<file path="src/rtl/heartbeat_rx_pkg.sv">
// Shared definitions for the heartbeat receiver: framing state encoding,
// default lock/miss thresholds, widths and the counter-increment helper.
package heartbeat_rx_pkg;

    localparam int unsigned LOCK_COUNT_DEF = 4;
    localparam int unsigned MISS_LIMIT_DEF = 2;

    localparam int unsigned BYTE_W = 8;
    localparam int unsigned WIN_W  = 16;
    localparam int unsigned CNT_W  = 8;
    localparam int unsigned NBIT_W = 5;

    // Framing state encoding
    localparam logic [1:0] ST_SEARCH = 2'd0;
    localparam logic [1:0] ST_VERIFY = 2'd1;
    localparam logic [1:0] ST_LOCKED = 2'd2;

    // Heartbeat counter successor; the 8-bit add wraps 0xFF to 0x00
    function automatic logic [BYTE_W-1:0] next_byte(input logic [BYTE_W-1:0] b);
        return b + BYTE_W'(1);
    endfunction

endpackage

</file>
<file path="src/rtl/heartbeat_rx_bit_dec.sv">
// Manchester half-bit pairing with one-clock phase slip.
// Ports:
//   clk, rst      : clock, synchronous active-high reset
//   signal_in     : raw Manchester line (2 clocks per bit)
//   bit_c         : decoded bit value (valid with bit_strobe_c)
//   bit_strobe_c  : a well-formed half-bit pair completed this cycle
//   violation_c   : a pair with equal halves completed this cycle
module manchester_bit_dec (
    input  logic clk,
    input  logic rst,
    input  logic signal_in,
    output logic bit_c,
    output logic bit_strobe_c,
    output logic violation_c
);

    logic s_q;
    logic s_vld;
    logic half;
    logic first;

    // Input register, then alternate first/second half captures
    always_ff @(posedge clk) begin
        if (rst) begin
            s_q   <= 1'b0;
            s_vld <= 1'b0;
            half  <= 1'b0;
            first <= 1'b0;
        end else begin
            s_q   <= signal_in;
            s_vld <= 1'b1;
            if (s_vld) begin
                if (!half) begin
                    first <= s_q;
                    half  <= 1'b1;
                end else if (first != s_q) begin
                    half  <= 1'b0;
                end
                // Equal halves: half stays set, so this sample (== first)
                // becomes the first half of the next pair -- a one-clock slip.
            end
        end
    end

    assign bit_c        = first;
    assign bit_strobe_c = half & (first != s_q);
    assign violation_c  = half & (first == s_q);

endmodule

</file>
<file path="src/rtl/heartbeat_rx.sv">
// Heartbeat receiver: decodes a Manchester line carrying an incrementing
// byte counter, searches for byte alignment, verifies and tracks lock.
// Ports:
//   clk, rst    : clock, synchronous active-high reset
//   signal_in   : Manchester line, 2 clocks per bit, MSB first
//   byte_out    : last decoded counter byte
//   byte_valid  : one-cycle pulse when byte_out updates (locked only)
//   locked      : high while locked
//   phase_err   : one-cycle pulse on a half-bit violation
//   seq_err     : one-cycle pulse on a sequence mismatch while locked
//   err_count   : saturating count of phase_err and seq_err pulses
module heartbeat_rx
    import heartbeat_rx_pkg::*;
#(
    parameter int unsigned LOCK_COUNT = LOCK_COUNT_DEF,
    parameter int unsigned MISS_LIMIT = MISS_LIMIT_DEF
) (
    input  logic              clk,
    input  logic              rst,
    input  logic              signal_in,
    output logic [BYTE_W-1:0] byte_out,
    output logic              byte_valid,
    output logic              locked,
    output logic              phase_err,
    output logic              seq_err,
    output logic [BYTE_W-1:0] err_count
);

    logic dec_bit_c;
    logic dec_strobe_c;
    logic dec_violation_c;

    manchester_bit_dec u_bit_dec (
        .clk          (clk),
        .rst          (rst),
        .signal_in    (signal_in),
        .bit_c        (dec_bit_c),
        .bit_strobe_c (dec_strobe_c),
        .violation_c  (dec_violation_c)
    );

    logic [1:0]        state,     state_nxt;
    logic [WIN_W-1:0]  win,       win_nxt;
    logic [NBIT_W-1:0] nbits,     nbits_nxt;
    logic [2:0]        bit_cnt,   bit_cnt_nxt;
    logic [CNT_W-1:0]  good_cnt,  good_nxt;
    logic [CNT_W-1:0]  miss_cnt,  miss_nxt;
    logic [BYTE_W-1:0] last_byte, last_nxt;
    logic [BYTE_W-1:0] byte_out_nxt;
    logic [BYTE_W-1:0] err_nxt;
    logic              byte_valid_nxt;
    logic              phase_err_nxt;
    logic              seq_err_nxt;
    logic [BYTE_W-1:0] rx_byte;
    logic              byte_done;
    logic              seq_match;

    // Next-state and output decode
    always_comb begin
        state_nxt      = state;
        win_nxt        = win;
        nbits_nxt      = nbits;
        bit_cnt_nxt    = bit_cnt;
        good_nxt       = good_cnt;
        miss_nxt       = miss_cnt;
        last_nxt       = last_byte;
        byte_out_nxt   = byte_out;
        byte_valid_nxt = 1'b0;
        phase_err_nxt  = 1'b0;
        seq_err_nxt    = 1'b0;
        err_nxt        = err_count;
        rx_byte        = '0;
        byte_done      = 1'b0;
        seq_match      = 1'b0;

        if (dec_violation_c) begin
            // A violation pre-empts any byte in progress
            phase_err_nxt = 1'b1;
            nbits_nxt     = '0;
            bit_cnt_nxt   = '0;
            state_nxt     = ST_SEARCH;
        end else if (dec_strobe_c) begin
            win_nxt     = {win[WIN_W-2:0], dec_bit_c};
            if (nbits != NBIT_W'(WIN_W)) begin
                nbits_nxt = nbits + NBIT_W'(1);
            end
            rx_byte     = win_nxt[BYTE_W-1:0];
            seq_match   = (rx_byte == next_byte(last_byte));
            byte_done   = (bit_cnt == 3'd7);
            bit_cnt_nxt = bit_cnt + 3'd1;

            case (state)
                ST_SEARCH: begin
                    if (nbits_nxt == NBIT_W'(WIN_W) &&
                        win_nxt[BYTE_W-1:0] == next_byte(win_nxt[WIN_W-1:BYTE_W])) begin
                        last_nxt    = win_nxt[BYTE_W-1:0];
                        bit_cnt_nxt = '0;
                        good_nxt    = CNT_W'(1);
                        miss_nxt    = '0;
                        state_nxt   = ST_VERIFY;
                    end
                end
                ST_VERIFY: begin
                    if (byte_done) begin
                        if (seq_match) begin
                            good_nxt = good_cnt + CNT_W'(1);
                            last_nxt = rx_byte;
                            if (good_nxt >= CNT_W'(LOCK_COUNT)) begin
                                state_nxt      = ST_LOCKED;
                                byte_out_nxt   = rx_byte;
                                byte_valid_nxt = 1'b1;
                            end
                        end else begin
                            state_nxt = ST_SEARCH;
                        end
                    end
                end
                ST_LOCKED: begin
                    if (byte_done) begin
                        byte_out_nxt   = rx_byte;
                        byte_valid_nxt = 1'b1;
                        last_nxt       = rx_byte;
                        if (seq_match) begin
                            miss_nxt = '0;
                        end else begin
                            seq_err_nxt = 1'b1;
                            miss_nxt    = miss_cnt + CNT_W'(1);
                            if (miss_nxt >= CNT_W'(MISS_LIMIT)) begin
                                state_nxt = ST_SEARCH;
                            end
                        end
                    end
                end
                default: state_nxt = ST_SEARCH;
            endcase
        end

        if ((phase_err_nxt || seq_err_nxt) && err_count != '1) begin
            err_nxt = err_count + BYTE_W'(1);
        end
    end

    // State and output registers
    always_ff @(posedge clk) begin
        if (rst) begin
            state      <= ST_SEARCH;
            win        <= '0;
            nbits      <= '0;
            bit_cnt    <= '0;
            good_cnt   <= '0;
            miss_cnt   <= '0;
            last_byte  <= '0;
            byte_out   <= '0;
            byte_valid <= 1'b0;
            locked     <= 1'b0;
            phase_err  <= 1'b0;
            seq_err    <= 1'b0;
            err_count  <= '0;
        end else begin
            state      <= state_nxt;
            win        <= win_nxt;
            nbits      <= nbits_nxt;
            bit_cnt    <= bit_cnt_nxt;
            good_cnt   <= good_nxt;
            miss_cnt   <= miss_nxt;
            last_byte  <= last_nxt;
            byte_out   <= byte_out_nxt;
            byte_valid <= byte_valid_nxt;
            locked     <= (state_nxt == ST_LOCKED);
            phase_err  <= phase_err_nxt;
            seq_err    <= seq_err_nxt;
            err_count  <= err_nxt;
        end
    end

endmodule

</file>
<file path="config.mk">
export PLATFORM = ihp-sg13g2
export DESIGN_NAME = heartbeat_rx
export DESIGN_NICKNAME = d
export VERILOG_FILES = /design/src/rtl/heartbeat_rx_pkg.sv /design/src/rtl/heartbeat_rx_bit_dec.sv /design/src/rtl/heartbeat_rx.sv
export SDC_FILE = /design/constraint.sdc
export NUM_CORES = 1
export LEC_CHECK = 0
export BUFFER_PORTS_ARGS = -buffer_cell sg13g2_buf_2
export CORE_UTILIZATION = 40
export DETAILED_ROUTE_END_ITERATION = 7
export PLACE_DENSITY = 0.69
export SYNTH_ARGS = -nofsm -noshare
export SYNTH_HDL_FRONTEND = slang
export SYNTH_SLANG_ARGS = --single-unit
</file>
<file path="constraint.sdc">
create_clock -name clk -period 2.3 [get_ports clk]
set_input_delay 0.69 -clock clk [delete_from_list [all_inputs] [get_ports clk]]
set_output_delay 0.69 -clock clk [all_outputs]
set_load 0.01 [all_outputs]
</file>
<file path="ihp-sg13g2_excerpts/config.mk">
# Some lines of ihp-sg13g2/config.mk
# A value set with ?= is a default, which the design's own settings replace.
export DONT_USE_CELLS += \
sg13g2_lgcp_1 \
sg13g2_sighold \
sg13g2_slgcp_1 \
sg13g2_dfrbp_2
export MIN_ROUTING_LAYER    ?= Metal2
export MAX_ROUTING_LAYER    ?= Metal5
</file>
<file path="ihp-sg13g2_excerpts/tech.lef">
# Some lines of ihp-sg13g2/lef/sg13g2_tech.lef
LAYER Metal2
  TYPE ROUTING ;
  DIRECTION VERTICAL ;
  PITCH 0.48 ;
  WIDTH 0.20 ;
END Metal2
LAYER Metal3
  TYPE ROUTING ;
  DIRECTION HORIZONTAL ;
  PITCH 0.42 ;
  WIDTH 0.20 ;
END Metal3
LAYER Metal4
  TYPE ROUTING ;
  DIRECTION VERTICAL ;
  PITCH 0.48 ;
  WIDTH 0.20 ;
END Metal4
LAYER Metal5
  TYPE ROUTING ;
  DIRECTION HORIZONTAL ;
  PITCH 0.42 ;
  WIDTH 0.20 ;
END Metal5
# Some lines of ihp-sg13g2/lef/sg13g2_stdcell.lef
SITE CoreSite
  CLASS CORE ;
  SIZE 0.48 BY 3.78 ;
END CoreSite
</file>
<file path="ihp-sg13g2_excerpts/setRC.tcl">
# Some lines of ihp-sg13g2/setRC.tcl
# Resistance in kohm and capacitance in pF, per um of wire. Final timing uses extracted values instead.
set_layer_rc -layer Metal2 -resistance 2.53519E-03 -capacitance 1.69121E-04
set_layer_rc -layer Metal3 -resistance 1.54329E-03 -capacitance 1.82832E-04
set_layer_rc -layer Metal4 -resistance 6.31424E-04 -capacitance 1.66454E-04
set_layer_rc -layer Metal5 -resistance 6.84051E-04 -capacitance 8.57431E-05
set_wire_rc -signal -resistance 2.07259E-03 -capacitance 1.73072E-04
set_wire_rc -clock -resistance 2.48603E-03 -capacitance 1.44812E-04
</file>
<file path="ihp-sg13g2_excerpts/cells.lib">
/* Parts of the Liberty data used for synthesis and timing (excerpt, values as in the source). It
   holds, for a selection of cell families, the type with the most total area after synthesis (run
   1). Some cells of the worst setup path after layout (run 1) are included. Some of that path's
   arcs have their delay table, in full. The other tables are samples, cut to their first index
   points. Other cells, attributes and tables are omitted. */
/* ihp-sg13g2/lib/sg13g2_stdcell_typ_1p20V_25C.lib */
library (sg13g2_stdcell_typ_1p20V_25C) {
  delay_model : table_lookup;
  capacitive_load_unit (1,pf);
  leakage_power_unit : "1pW";
  time_unit : "1ns";
  voltage_unit : "1V";
  input_threshold_pct_fall : 50;
  input_threshold_pct_rise : 50;
  nom_temperature : 25;
  nom_voltage : 1.2;
  output_threshold_pct_fall : 50;
  output_threshold_pct_rise : 50;
  slew_lower_threshold_pct_fall : 20;
  slew_lower_threshold_pct_rise : 20;
  slew_upper_threshold_pct_fall : 80;
  slew_upper_threshold_pct_rise : 80;
  operating_conditions (sg13g2_stdcell_typ_1p20V_25C) {
    process : 1;
    temperature : 25;
    voltage : 1.2;
  }
  lu_table_template (TIMING_DELAY_7x7ds1) {
    variable_1 : input_net_transition;
    variable_2 : total_output_net_capacitance;
  }
  power_lut_template (passive_POWER_7x1ds1) {
    variable_1 : input_transition_time;
  }
  cell (sg13g2_a21oi_1) {
    area : 9.072;
    cell_leakage_power : 114.477;
    pin (Y) {
      direction : "output";
      function : "!((A1*A2)+B1)";
    }
    pin (A1) {
      direction : "input";
      capacitance : 0.00301392;
    }
    pin (A2) {
      direction : "input";
      capacitance : 0.00304949;
    }
    pin (B1) {
      direction : "input";
      capacitance : 0.00287829;
    }
  }
  cell (sg13g2_dfrbpq_1) {
    area : 48.9888;
    cell_leakage_power : 510.516;
    pin (Q) {
      direction : "output";
      function : "IQ";
    }
    pin (CLK) {
      direction : "input";
      capacitance : 0.00276968;
      internal_power () {
        rise_power (passive_POWER_7x1ds1) {
          index_1 ("0.0186, 0.0966, 0.174");
          values ( \
            "0.0110468, 0.0106605, 0.0106869" \
          );
        }
      }
    }
    pin (D) {
      direction : "input";
      capacitance : 0.00141962;
    }
    pin (RESET_B) {
      direction : "input";
      capacitance : 0.00508666;
    }
    ff (IQ,IQN) {
      clear : "RESET_B'";
      clocked_on : "CLK";
      next_state : "D";
    }
  }
  cell (sg13g2_mux2_1) {
    area : 18.144;
    cell_leakage_power : 246.339;
    pin (X) {
      direction : "output";
      function : "(!S*A0)+(S*A1)";
    }
    pin (A0) {
      direction : "input";
      capacitance : 0.00278055;
    }
    pin (A1) {
      direction : "input";
      capacitance : 0.00288461;
    }
    pin (S) {
      direction : "input";
      capacitance : 0.00505031;
    }
  }
  cell (sg13g2_nand2_1) {
    area : 7.2576;
    cell_leakage_power : 81.2456;
    pin (Y) {
      direction : "output";
      function : "!(A*B)";
    }
    pin (A) {
      direction : "input";
      capacitance : 0.00288593;
    }
    pin (B) {
      direction : "input";
      capacitance : 0.00297812;
    }
  }
  cell (sg13g2_nand3_1) {
    area : 9.072;
    pin (Y) {
      direction : "output";
      function : "!(A*B*C)";
      timing () {
        related_pin : "B";
        timing_sense : negative_unate;
        timing_type : combinational;
        cell_fall (TIMING_DELAY_7x7ds1) {
          index_1 ("0.0186, 0.0966, 0.174, 0.3294, 0.6408, 1.263, 2.5074");
          index_2 ("0.001, 0.0234, 0.039, 0.0648, 0.108, 0.18, 0.3");
          values ( \
            "0.0533148, 0.188643, 0.281644, 0.435409, 0.692412, 1.12095, 1.83511", \
            "0.0793009, 0.223065, 0.316535, 0.470481, 0.727995, 1.15692, 1.87092", \
            "0.0964369, 0.254611, 0.349713, 0.504202, 0.761771, 1.19054, 1.9057", \
            "0.119542, 0.308527, 0.411013, 0.569884, 0.82877, 1.25777, 1.97299", \
            "0.151558, 0.395689, 0.514605, 0.689952, 0.960926, 1.39386, 2.10871", \
            "0.19783, 0.52577, 0.675432, 0.886294, 1.19177, 1.65365, 2.38264", \
            "0.268195, 0.709684, 0.911292, 1.18024, 1.55747, 2.09096, 2.88425" \
          );
        }
      }
    }
    pin (A) {
      direction : "input";
      capacitance : 0.00287977;
    }
    pin (B) {
      direction : "input";
      capacitance : 0.00300949;
    }
    pin (C) {
      direction : "input";
      capacitance : 0.00297917;
    }
  }
  cell (sg13g2_nor2b_1) {
    area : 9.072;
    cell_leakage_power : 130.258;
    pin (Y) {
      direction : "output";
      function : "!(A+!B_N)";
    }
    pin (A) {
      direction : "input";
      capacitance : 0.00292348;
    }
    pin (B_N) {
      direction : "input";
      capacitance : 0.00226593;
    }
  }
  cell (sg13g2_nor4_2) {
    area : 21.7728;
    pin (Y) {
      direction : "output";
      function : "!(A+B+C+D)";
      timing () {
        related_pin : "D";
        timing_sense : negative_unate;
        timing_type : combinational;
        cell_rise (TIMING_DELAY_7x7ds1) {
          index_1 ("0.0186, 0.0966, 0.174, 0.3294, 0.6408, 1.263, 2.5074");
          index_2 ("0.001, 0.0468, 0.078, 0.1296, 0.216, 0.36, 0.6");
          values ( \
            "0.0622659, 0.339914, 0.524625, 0.829638, 1.33947, 2.18925, 3.60652", \
            "0.0865372, 0.365531, 0.550956, 0.856861, 1.36738, 2.21835, 3.6346", \
            "0.10441, 0.392836, 0.578081, 0.88404, 1.39485, 2.24543, 3.66182", \
            "0.129409, 0.45039, 0.636735, 0.941819, 1.453, 2.30386, 3.72115", \
            "0.166101, 0.55329, 0.753328, 1.06395, 1.57442, 2.42375, 3.84058", \
            "0.220015, 0.705173, 0.942359, 1.28658, 1.81679, 2.66525, 4.07752", \
            "0.301002, 0.919793, 1.21571, 1.63282, 2.23821, 3.14494, 4.57077" \
          );
        }
      }
    }
    pin (A) {
      direction : "input";
      capacitance : 0.00575888;
    }
    pin (B) {
      direction : "input";
      capacitance : 0.00571716;
    }
    pin (C) {
      direction : "input";
      capacitance : 0.00567206;
    }
    pin (D) {
      direction : "input";
      capacitance : 0.00553397;
    }
  }
  cell (sg13g2_o21ai_1) {
    area : 9.072;
    pin (Y) {
      direction : "output";
      function : "!((A1+A2)*B1)";
      timing () {
        related_pin : "A2";
        timing_sense : negative_unate;
        timing_type : combinational;
        cell_fall (TIMING_DELAY_7x7ds1) {
          index_1 ("0.0186, 0.0966, 0.174, 0.3294, 0.6408, 1.263, 2.5074");
          index_2 ("0.001, 0.0234, 0.039, 0.0648, 0.108, 0.18, 0.3");
          values ( \
            "0.0393224, 0.133673, 0.19786, 0.304057, 0.481726, 0.777599, 1.27088", \
            "0.0625656, 0.168741, 0.233757, 0.340186, 0.518086, 0.81456, 1.30742", \
            "0.0752713, 0.197652, 0.26575, 0.373535, 0.551716, 0.848064, 1.34173", \
            "0.0903018, 0.244209, 0.320506, 0.435625, 0.617644, 0.914489, 1.40805", \
            "0.105905, 0.314431, 0.408094, 0.540585, 0.739224, 1.04678, 1.54334", \
            "0.119384, 0.412472, 0.536391, 0.703169, 0.938571, 1.28172, 1.80436", \
            "0.127418, 0.532428, 0.707497, 0.935265, 1.23622, 1.65535, 2.25106" \
          );
        }
      }
    }
    pin (A1) {
      direction : "input";
      capacitance : 0.00337155;
    }
    pin (A2) {
      direction : "input";
      capacitance : 0.0033406;
    }
    pin (B1) {
      direction : "input";
      capacitance : 0.00320963;
    }
  }
}
</file>
# ---- Yosys cells after proc, flatten, opt, wreduce, memory -nomap -nowiden
# Index checks and enable logic that the tools add are counted.
dict set report totals {
  regBits 73
  memories 0
  wordCells 109
  latch_bits 0
  romBits 0
  mem_bits_rw 0
}
dict set report op_classes {
  n_shift 0
  n_lt_le_gt_ge 2
  n_mux 46
  n_reduce_logical 16
  div_mod_pow 0
  n_eq_ne 16
  add_sub_neg 7
  n_bitwise 5
  mul 0
}
# operator n
set ops {}
lappend ops {{two-way mux 8 bit} 13}
lappend ops {{one-hot mux 8 bit (2 select lines)} 3}
lappend ops {{adder 8 x 1 -> 8 bit, second input constant} 5}
lappend ops {{one-hot mux 8 bit (3 select lines)} 1}
lappend ops {{two-way mux 2 bit} 9}
lappend ops {{equality test 8 bit} 2}
lappend ops {{two-way mux 5 bit} 3}
lappend ops {{AND reduction 7 bit} 2}
lappend ops {{two-way mux 1 bit} 13}
lappend ops {{!= test 2 bit, second input constant} 5}
lappend ops {{>= comparator 8 x 2 -> 1 bit, second input constant} 1}
lappend ops {{>= comparator 8 x 3 -> 1 bit, second input constant} 1}
lappend ops {{!= test 8 bit, second input constant} 1}
lappend ops {{two-way mux 3 bit} 2}
lappend ops {{one-hot mux 2 bit (3 select lines)} 1}
lappend ops {{AND reduction 6 bit} 1}
lappend ops {{nonzero test 2 bit} 3}
lappend ops {{adder 5 x 1 -> 5 bit, second input constant} 1}
lappend ops {{equality test 5 bit, second input constant} 1}
lappend ops {{!= test 5 bit, second input constant} 1}
lappend ops {{AND reduction 5 bit} 1}
lappend ops {{equality test 2 bit, second input constant} 2}
lappend ops {{AND reduction 2 bit} 2}
lappend ops {{adder 3 x 1 -> 3 bit, second input constant} 1}
lappend ops {{other kinds (13)} 17}

# ---- Depth between registers and ports, before layout
# Gate-level depths: netlist (run 1).
dict set report depth {
  depth_word 11
  ltp_mapped 11
}

# ---- Hierarchy
# A second synthesis (run 1) with hierarchy kept.
dict set report unflattened {
  hier_cells 502
  area_unflattened_um2 7665.3
}
# module instances seq_area_each_um2 area_per_inst_um2 cells_per_inst
set modules_own_cells {}
lappend modules_own_cells {heartbeat_rx 1 3380.2 7344.2 485}
lappend modules_own_cells {manchester_bit_dec 1 196.0 321.1 17}

# ---- Least setup slack after synthesis (run 1)
# Ideal clock, no wire load.
dict set report synth_path {
  kind {reg2reg}
  from {register last_byte[0]}
  to {register byte_out[0]}
  path_stages_with_launch 10
  n_path_buf 2
  t_arrival_ps 1403
  setup_time_ps 122
  slack_ps 776
  cell_sequence {dfrbpq_1 -> buf_8 -> nand4_1 -> nor4_2 -> a21oi_2 -> or4_1 -> o21ai_1 -> and2_1 -> buf_8 -> mux2_1}
}
dict set report synth_via {
  elab_chain_cells 4
}
# item line
set synth_rtl {}
lappend synth_rtl {{start: declaration} heartbeat_rx.sv:48} ;# logic [BYTE_W-1:0] last_byte, last_nxt;
lappend synth_rtl {{start signal: assignment} heartbeat_rx.sv:166} ;# last_byte <= last_nxt;
lappend synth_rtl {{adder 8 x 1 -> 8 bit} heartbeat_rx_pkg.sv:20} ;# return b + BYTE_W'(1);
lappend synth_rtl {{equality test 8 bit} heartbeat_rx.sv:88} ;# seq_match = (rx_byte == next_byte(last_byte));
lappend synth_rtl {{!= test 2 bit (no source line)} n/a}
lappend synth_rtl {{AND reduction 7 bit (no source line)} n/a}
lappend synth_rtl {{end signal: assignment} heartbeat_rx.sv:167} ;# byte_out <= byte_out_nxt;
lappend synth_rtl {{end: declaration} heartbeat_rx.sv:21} ;# output logic [BYTE_W-1:0] byte_out,
# No other way between the ends.
# A chain may end at the register's enable or synchronous reset.

# ---- Final worst setup path (run 1)
dict set report layout_path {
  from {register last_byte[1]}
  to {register good_cnt[7]}
}
dict set report layout_via {
  elab_chain_cells 4
}
# item line
set layout_rtl {}
lappend layout_rtl {{adder 8 x 1 -> 8 bit} heartbeat_rx_pkg.sv:20}
lappend layout_rtl {{equality test 8 bit} heartbeat_rx.sv:88}
lappend layout_rtl {{!= test 2 bit (no source line)} n/a}
lappend layout_rtl {{AND reduction 6 bit (no source line)} n/a}
lappend layout_rtl {{end signal: assignment} heartbeat_rx.sv:164} ;# good_cnt <= good_nxt;
lappend layout_rtl {{end: declaration} heartbeat_rx.sv:46} ;# logic [CNT_W-1:0] good_cnt, good_nxt;
# No other way between the ends.

# ---- The excerpt's cells in the synthesized netlist (run 1)
# cell_type n total_area_um2
set synth_cell_usage {}
lappend synth_cell_usage {dfrbpq_1 73 3576.2}
lappend synth_cell_usage {nand2_1 60 435.5}
lappend synth_cell_usage {mux2_1 19 344.7}
lappend synth_cell_usage {a21oi_1 35 317.5}
lappend synth_cell_usage {nor2b_1 33 299.4}
lappend synth_cell_usage {o21ai_1 28 254.0}
lappend synth_cell_usage {nand3_1 16 145.2}
lappend synth_cell_usage {nor4_2 4 87.1}
lappend synth_cell_usage {{types not in the excerpt (27)} 220 2287.7}
lappend synth_cell_usage {total 488 7747.3}

# ---- Slew, load and delay along the final worst setup path (run 1)
# Loads are pin plus wire capacitance. Wire resistance can move a delay away from a plain table lookup.
dict set report layout_path_start {
  kind {reg2reg}
  launch_clock_arrival_ns 0.2956
}
# cell_type pins edge_in_out input_wire_delay_ns in_slew_ns fanout output_load_pF arc_delay_ns out_arrival_ns
set layout_path_arcs {}
lappend layout_path_arcs {dfrbpq_1 {CLK to Q} {rise to rise} 0.0000 0.0276 6 0.0273 0.2367 0.5322}
lappend layout_path_arcs {nand4_1 {B to Y} {rise to fall} 0.0003 0.1166 4 0.0220 0.2769 0.8094}
lappend layout_path_arcs {nor4_1 {B to Y} {fall to rise} 0.0003 0.2714 1 0.0045 0.2123 1.0220}
lappend layout_path_arcs {nor3_1 {C to Y} {rise to fall} 0.0000 0.1570 3 0.0144 0.1101 1.1321}
lappend layout_path_arcs {nor4_2 {D to Y} {fall to rise} 0.0003 0.0786 3 0.0120 0.1478 1.2802}
lappend layout_path_arcs {buf_1 {A to X} {rise to rise} 0.0001 0.1624 8 0.0366 0.2041 1.4844}
lappend layout_path_arcs {nand3_1 {B to Y} {rise to fall} 0.0001 0.1548 7 0.0333 0.3063 1.7909}
lappend layout_path_arcs {a221oi_1 {A1 to Y} {fall to rise} 0.0005 0.2971 1 0.0056 0.2214 2.0128}
lappend layout_path_arcs {o21ai_1 {A2 to Y} {rise to fall} 0.0001 0.1412 1 0.0030 0.0802 2.0930}
dict set report layout_path_end {
  t_arrival_ns 2.0930
  t_required_ns 2.4758
  slack_ns 0.3828
}

==> impl_metrics.py, run 1 <==
metrics = {
    "critical_path": {
        "start_kind": "flop",
        "critPathKind": "flop to flop",
        "end_kind": "flop",
        "path_max_fanout": 8,
        "cp.arrival_ns": 2.09,
        "worstPathRequired_ns": 2.48,
    },
    "global_route": {
        "antenna_found_initial": 0,
        "grt_pass1_wl_um": 21800,
        "grt_max_degree": 17,
        "grt_pass1_vias": 3505,
        "grt_overflow_total": 0,
        "grt_usage": 0.0621,
    },
    "place": {
        "hpwl_um": 10100,
        "gp_congestion": 0.465,
        "port_buffers": 22,
    },
    "synth": {
        "synth_top_area_share": 0.462,
        "synth_flop_cell": "dfrbpq_1",
        "netlist-cell-type-count": 35,
        "synth_top_cell_by_area": "dfrbpq_1",
        "ys_seq_elements": 73,
        "synthSimpleGateAreaFrac": 0.259,
        "yosysSeqAreaShare": 0.462,
        "yosys-top-cells-area": "dfrbpq_1 (46%), nand2_1 (5.6%), mux2_1 (4.4%), a21oi_1 (4.1%), nor2b_1 (3.9%)",
        "synth-compound-area-share": 0.128,
        "synthXorXnorAreaFrac": 0.0393,
        "synthMuxAreaShare": 0.0445,
        "ys.warnings.count": 1,
        "netlist_area_um2": 7750,
        "synth_comb_area_leader": "simple AND/OR/NAND/NOR gates",
        "synth_cells": 488,
        "syn_area_per_cell_um2": 15.9,
    },
    "cts": {
        "cts_setup_buffers": 0,
        "cts_buffers": 17,
        "clk_latency_ns": 0.30,
        "cts.sinks": 73,
        "clk_pin_slew_worst_paths_ns": 0.03,
        "cts_buffer_depth": 2,
        "htreeDepth": 4,
        "postCtsHoldBufs": 0,
        "cts_resized": 0,
        "cts_tree": "done",
        "root_buffer": "buf_8",
    },
    "power": {
        "power.leakage_nw": 659,
        "power_mw": 3.32,
        "peakVddDrop_uv": 8870,
        "power_density_nw_per_um2": 366,
    },
    "finish": {
        "layout-drive-gt1-share": 0.0807,
        "syn_to_final_growth_pct": 16.9,
        "post-route-util": 0.480,
        "nets": 593,
        "final_cell_mix": "dfrbpq_1 (73), tiehi (73), nand2_1 (60)",
        "antenna_cells": 0,
    },
    "floorplanning": {
        "die_h_um": 174,
        "nWellTaps": 0,
        "dieArea_um2": 30300,
        "die_w_um": 174,
        "coreArea_um2": 18900,
        "ios": 23,
        "fp-row-count": 36,
        "initial_utilization": 0.410,
    },
    "route": {
        "drt-initial-drc-count": 234,
        "routed_wl_um": 13300,
        "drcViolationCount": 0,
        "metal3_length_um": 5700,
        "routed_via_density": 5.99,
        "drtPass1Iterations": 6,
        "ant_nets": 0,
        "wl_per_cell_um": 22.4,
        "num_vias": 3562,
        "metal2Wirelength_um": 7060,
        "wl_metal4_um": 564,
    },
    "sta": {
        "final.setup_skew_ns": 0.00660,
        "slew_viol_final": 0,
        "fmax_ghz": 0.522,
        "drv_fanout": 1,
        "max_slew.worst_pin.slew_ns": 0.341,
        "slew_headroom": 0.864,
        "finalHoldViolations": 0,
        "setup_viol": 0,
        "period_needed_ns": 1.92,
        "setup-tns-final_ns": 0,
        "post-route-period-util": 0.834,
        "rsz0062_at_grt": "false",
    },
    "run": {
        "drv_cap": 0,
    },
    "run_status": {
        "violations": "fanout limit",
        "outcome": "complete, but fails checks",
    },
    "worst_hold_path": {
        "hold_class": "flop to flop",
    },
}
## cells in the mapped netlist (12+ instances only)
cell       n
buf_1     24
and2_1    12
a21oi_1   35
dfrbpq_1  73
nor3_1    12
inv_1     25
mux2_1    19
nor2_1    24
nand2_1   60
o21ai_1   28
nand3_1   16
a221oi_1  17
nor2b_1   33
## worst max-delay path, stage by stage, from the launching register on
cell      delay (ns)
dfrbpq_1        0.24
nand4_1         0.28
nor4_1          0.21
nor3_1          0.11
nor4_2          0.15
buf_1           0.20
nand3_1         0.31
a221oi_1        0.22
o21ai_1         0.08
## power by group
part | switching [mW] | internal [mW] | total (mW)
sequential | 0.00816 | 1.73 | 1.74
combinational | 0.0627 | 0.0236 | 0.0864
clock | 0.440 | 1.05 | 1.49
total | 0.511 | 2.81 | 3.32
## routing by layer
layer / track usage / part of all wire / up-vias
Metal2: 0.166 / 0.53 / 1588
Metal4: 0.00194 / 0.042 / 0
Metal3: 0.0901 / 0.43 / 96
Metal5: 0 / 0 / -
Metal1: - / - / 1878
## metrics by stage
step | area, um^2 | hold slack (ns) | setup WS (ns) | instances
final | 9060 | 0.310 | 0.383 | 595
after global routing | 9060 | 0.325 | 0.149 | 595
after CTS | 9060 | 0.312 | 0.374 | 595
after detailed placement | 8270 | 0.304 | 0.390 | 571
after global placement | 8270 | 0.298 | 0.493 | 571
after floorplan | 8270 | 0.280 | 0.776 | 560
## cells by family after synthesis
group,Yosys count
and+or+nand+nor,218
xor gates and xnor gates,21
muxes,19
AOI/OAI and AO/OA,94
DFF,73
other,1
buffers and inverters,62
## flip-flops by register name (all words and copies together), names as in the netlist, 2 cells and up
register / flops
bit_cnt: 3
nbits: 5
good_cnt: 8
miss_cnt: 8
last_byte: 8
err_count: 8
byte_out: 8
win: 15
state: 2
## layout make-up
| class | instances | area, um^2 |
|---|---|---|
| Sequential cell | 73 | 3580 |
| Clock buffer | 17 | 749 |
| Clock inverter | 7 | 38.1 |
| Multi-Input combinational cell | 352 | 3640 |
| Timing Repair Buffer | 48 | 388 |
| Tie cell | 73 | 530 |
| Fill cell | 1105 | 9820 |
| Inverter | 25 | 136 |
## path summary, 6_finish.rpt
kind,endpoint,cells past startpoint,slack [ns],start
setup reg to reg,good_cnt[7]$_SDFFE_PP0P_,8,0.38,last_byte[1]$_SDFFE_PP0P_
hold reg to reg,good_cnt[7]$_SDFFE_PP0P_,2,0.31,good_cnt[7]$_SDFFE_PP0P_
hold / removal,good_cnt[7]$_SDFFE_PP0P_,2,0.31,good_cnt[7]$_SDFFE_PP0P_
setup / recovery,good_cnt[7]$_SDFFE_PP0P_,8,0.38,last_byte[1]$_SDFFE_PP0P_
Note: power is estimated with default switching activity, not from simulation.
==> run 2, diff against run 1 <==
--- a/config.mk
+++ b/config.mk
@@ -5,6 +5,7 @@
 export SDC_FILE = /design/constraint.sdc
 export NUM_CORES = 1
 export LEC_CHECK = 0
+export ABC_AREA = 1
 export BUFFER_PORTS_ARGS = -buffer_cell sg13g2_buf_2
 export CORE_UTILIZATION = 40
 export DETAILED_ROUTE_END_ITERATION = 7
==> constraint.sdc (replaced) <==
create_clock -name clk -period 1.8 [get_ports clk]
set_input_delay 0.54 -clock clk [delete_from_list [all_inputs] [get_ports clk]]
set_output_delay 0.54 -clock clk [all_outputs]
set_load 0.01 [all_outputs]
==> impl_metrics.py, run 2 <==
metrics = {
    "run_status": {
        "outcome": "complete, but fails checks",
        "violations": "fanout limit",
    },
    "floorplanning": {
        "nWellTaps": 0,
        "die_h_um": 176,
        "die_w_um": 176,
        "initial_utilization": 0.415,
        "fp-row-count": 36,
        "ios": 23,
        "dieArea_um2": 30800,
        "coreArea_um2": 19100,
    },
    "sta": {
        "slew_headroom": 0.908,
        "max_slew.worst_pin.slew_ns": 0.232,
        "post-route-period-util": 0.930,
        "slew_viol_final": 0,
        "drv_fanout": 1,
        "setup_viol": 0,
        "final.setup_skew_ns": 0.00263,
        "fmax_ghz": 0.597,
        "fin_ws_ns": 0.125,
        "finalHoldViolations": 0,
        "period_needed_ns": 1.67,
        "holdWs_ns": 0.291,
    },
    "place": {
        "port_buffers": 22,
        "hpwl_um": 10300,
        "gp_congestion": 0.508,
        "dp_slack_ns": -0.0189,
    },
    "critical_path": {
        "reg2reg_setup_slack_ns": 0.13,
        "critPathKind": "flop to flop",
        "r2r-end": "byte_out[3]$_SDFFE_PP0P_",
        "ff2ff_path_depth": 15,
        "end_kind": "flop",
        "path_max_fanout": 6,
        "start_kind": "flop",
        "worstPathRequired_ns": 1.98,
        "cp.arrival_ns": 1.86,
        "crit-reg2reg-launch": "last_byte[1]$_SDFFE_PP0P_",
    },
    "cts": {
        "cts_buffers": 17,
        "cts_tree": "done",
        "postCtsHoldBufs": 0,
        "cts_buffer_depth": 2,
        "clk_latency_ns": 0.29,
        "htreeDepth": 4,
        "clk_pin_slew_worst_paths_ns": 0.03,
        "cts.sinks": 73,
        "root_buffer": "buf_8",
    },
    "power": {
        "power.leakage_nw": 635,
        "power_density_nw_per_um2": 471,
        "peakVddDrop_uv": 19500,
    },
    "synth": {
        "synth_top_area_share": 0.452,
        "netlist-cell-type-count": 29,
        "synth_cells": 571,
        "ys_seq_elements": 73,
        "yosysSeqAreaShare": 0.452,
        "ys.warnings.count": 1,
        "yosys-top-cells-area": "dfrbpq_1 (45%), nand2_1 (10%), nor2_1 (7.3%), xnor2_1 (5.9%), nand3_1 (4.7%)",
        "synth_flop_cell": "dfrbpq_1",
        "synth_top_cell_by_area": "dfrbpq_1",
        "syn_area_per_cell_um2": 13.8,
        "synthTopCellsByCount": "nand2_1 (110), nor2_1 (79), dfrbpq_1 (73)",
        "yosysMostFrequentCell": "nand2_1",
        "netlist_area_um2": 7910,
    },
    "worst_hold_path": {
        "worstHoldStart": "bit_cnt[2]$_SDFFE_PP0P_",
        "whs_endpoint": "bit_cnt[2]$_SDFFE_PP0P_",
        "hold_depth": 2,
        "hold_class": "flop to flop",
    },
    "global_route": {
        "antenna_found_initial": 0,
        "grt_pass1_wl_um": 22000,
        "grt_overflow_total": 0,
        "grt_max_degree": 17,
        "grt_pass1_vias": 3716,
        "grt_usage": 0.0617,
    },
    "route": {
        "wl_metal4_um": 291,
        "wl_per_cell_um": 18.9,
        "drcViolationCount": 0,
        "metal2Wirelength_um": 7490,
        "drt-initial-drc-count": 194,
        "routed_wl_um": 13400,
        "routed_via_density": 5.32,
        "ant_nets": 0,
        "metal3_length_um": 5640,
        "num_vias": 3786,
        "drtPass1Iterations": 4,
    },
    "finish": {
        "fill_cells": 1130,
        "largest_register_ffs": 15,
        "top_register": "win",
        "layout-drive-gt1-share": 0.146,
        "layout_commonest_cell": "nand2_1",
        "final_cell_mix": "nand2_1 (107), nor2_1 (75), tiehi (73)",
        "syn_to_final_growth_pct": 21.8,
        "antenna_cells": 0,
        "nets": 710,
    },
    "run": {
        "drv_cap": 0,
    },
}
==> run 2: cell count changes in the layout (fill, tap and decap cells not counted), moves of 19 or more <==
| cell | before | now |
|---|---|---|
| nand3_1 | 16 | 41 |
| mux2_1 | 19 | 0 |
| nor2_1 | 24 | 75 |
| nand2_1 | 60 | 107 |
| nor2_2 | 1 | 38 |
| inv_1 | 32 | 54 |
| xnor2_1 | 10 | 32 |
==> run 2: area by class of cell <==
type	count	area, um^2	share of cell area
multi-input combinational	428	3880	0.403
tie	73	530	0.0550
timing repair buffer	65	581	0.0603
sequential	73	3580	0.372
clock buffer	17	749	0.0778
inverter	49	274	0.0284
clock inverter	7	38.1	0.00396
==> run 2: worst max path at each step <==
stage,start,end,slack [ns],cells after the start
after detailed placement,last_byte[1]$_SDFFE_PP0P_,byte_out[7]$_SDFFE_PP0P_,-0.02,14
after CTS,last_byte[1]$_SDFFE_PP0P_,byte_out[3]$_SDFFE_PP0P_,0.03,14
after global placement,last_byte[1]$_SDFFE_PP0P_,byte_out[4]$_SDFFE_PP0P_,0.07,14
final,last_byte[1]$_SDFFE_PP0P_,byte_out[3]$_SDFFE_PP0P_,0.13,15
after global routing,win[9]$_SDFFE_PP0P_,good_cnt[7]$_SDFFE_PP0P_,-0.03,16
after floorplan,last_byte[1]$_SDFFE_PP0P_,last_byte[1]$_SDFFE_PP0P_,0.23,15
==> run 2: timing repair <==
action / 4_1_cts / 5_1_grt
pin swaps: 0 / 6
gates resized for setup: 0 / 14
endpoints found under the setup margin: 9 / 40
setup buffers: 2 / 7
cloned: 0 / 0
==> run 2: cell families after synthesis <==
| logic type | after synthesis | share of synthesized area |
|---|---|---|
| other cells | 1 | 0.000918 |
| xor+xnor | 37 | 0.0679 |
| buf+inv | 69 | 0.0606 |
| compound gates | 62 | 0.0727 |
| simple gates | 329 | 0.346 |
| flops | 73 | 0.452 |
==> run 2: metrics by stage <==
stage | setup TNS, ns | instances | util | total power [mW] | cell area [um^2]
final | 0 | 712 | 0.505 | 4.53 | 9630
after CTS | 0 | 705 | 0.499 | 4.55 | 9510
after detailed placement | -0.110 | 679 | 0.455 | 2.64 | 8680
after global placement | 0 | 679 | 0.455 | 2.63 | 8680
after global routing | -0.104 | 712 | 0.505 | 4.69 | 9630
after floorplan | 0 | 643 | - | 2.56 | 8430
==> run 2: per-layer routing <==
layer / vias up / share of wire / track usage
Metal5: - / 0.00022 / 0
Metal4: 2 / 0.022 / 0.000586
Metal3: 68 / 0.42 / 0.0946
Metal2: 1642 / 0.56 / 0.159
Metal1: 2074 / - / -
==> run 2: worst max-delay path: stages, from the launching register on <==
cell,delay (ns)
dfrbpq_2,0.21
nand2_2,0.08
nor2_2,0.09
nand3_1,0.14
buf_1,0.11
nand3_1,0.04
nand2_1,0.08
nand2b_2,0.13
nor2_2,0.09
nor2_2,0.06
nor3_2,0.12
buf_8,0.11
buf_1,0.11
nand3_1,0.08
nand2_1,0.07
nor2_2,0.04
==> run 2: where the power goes <==
group | switching [mW] | internal, mW | total, mW
sequential | 0.0407 | 2.28 | 2.32
clock | 0.556 | 1.34 | 1.90
combinational | 0.198 | 0.116 | 0.314
total | 0.795 | 3.74 | 4.53
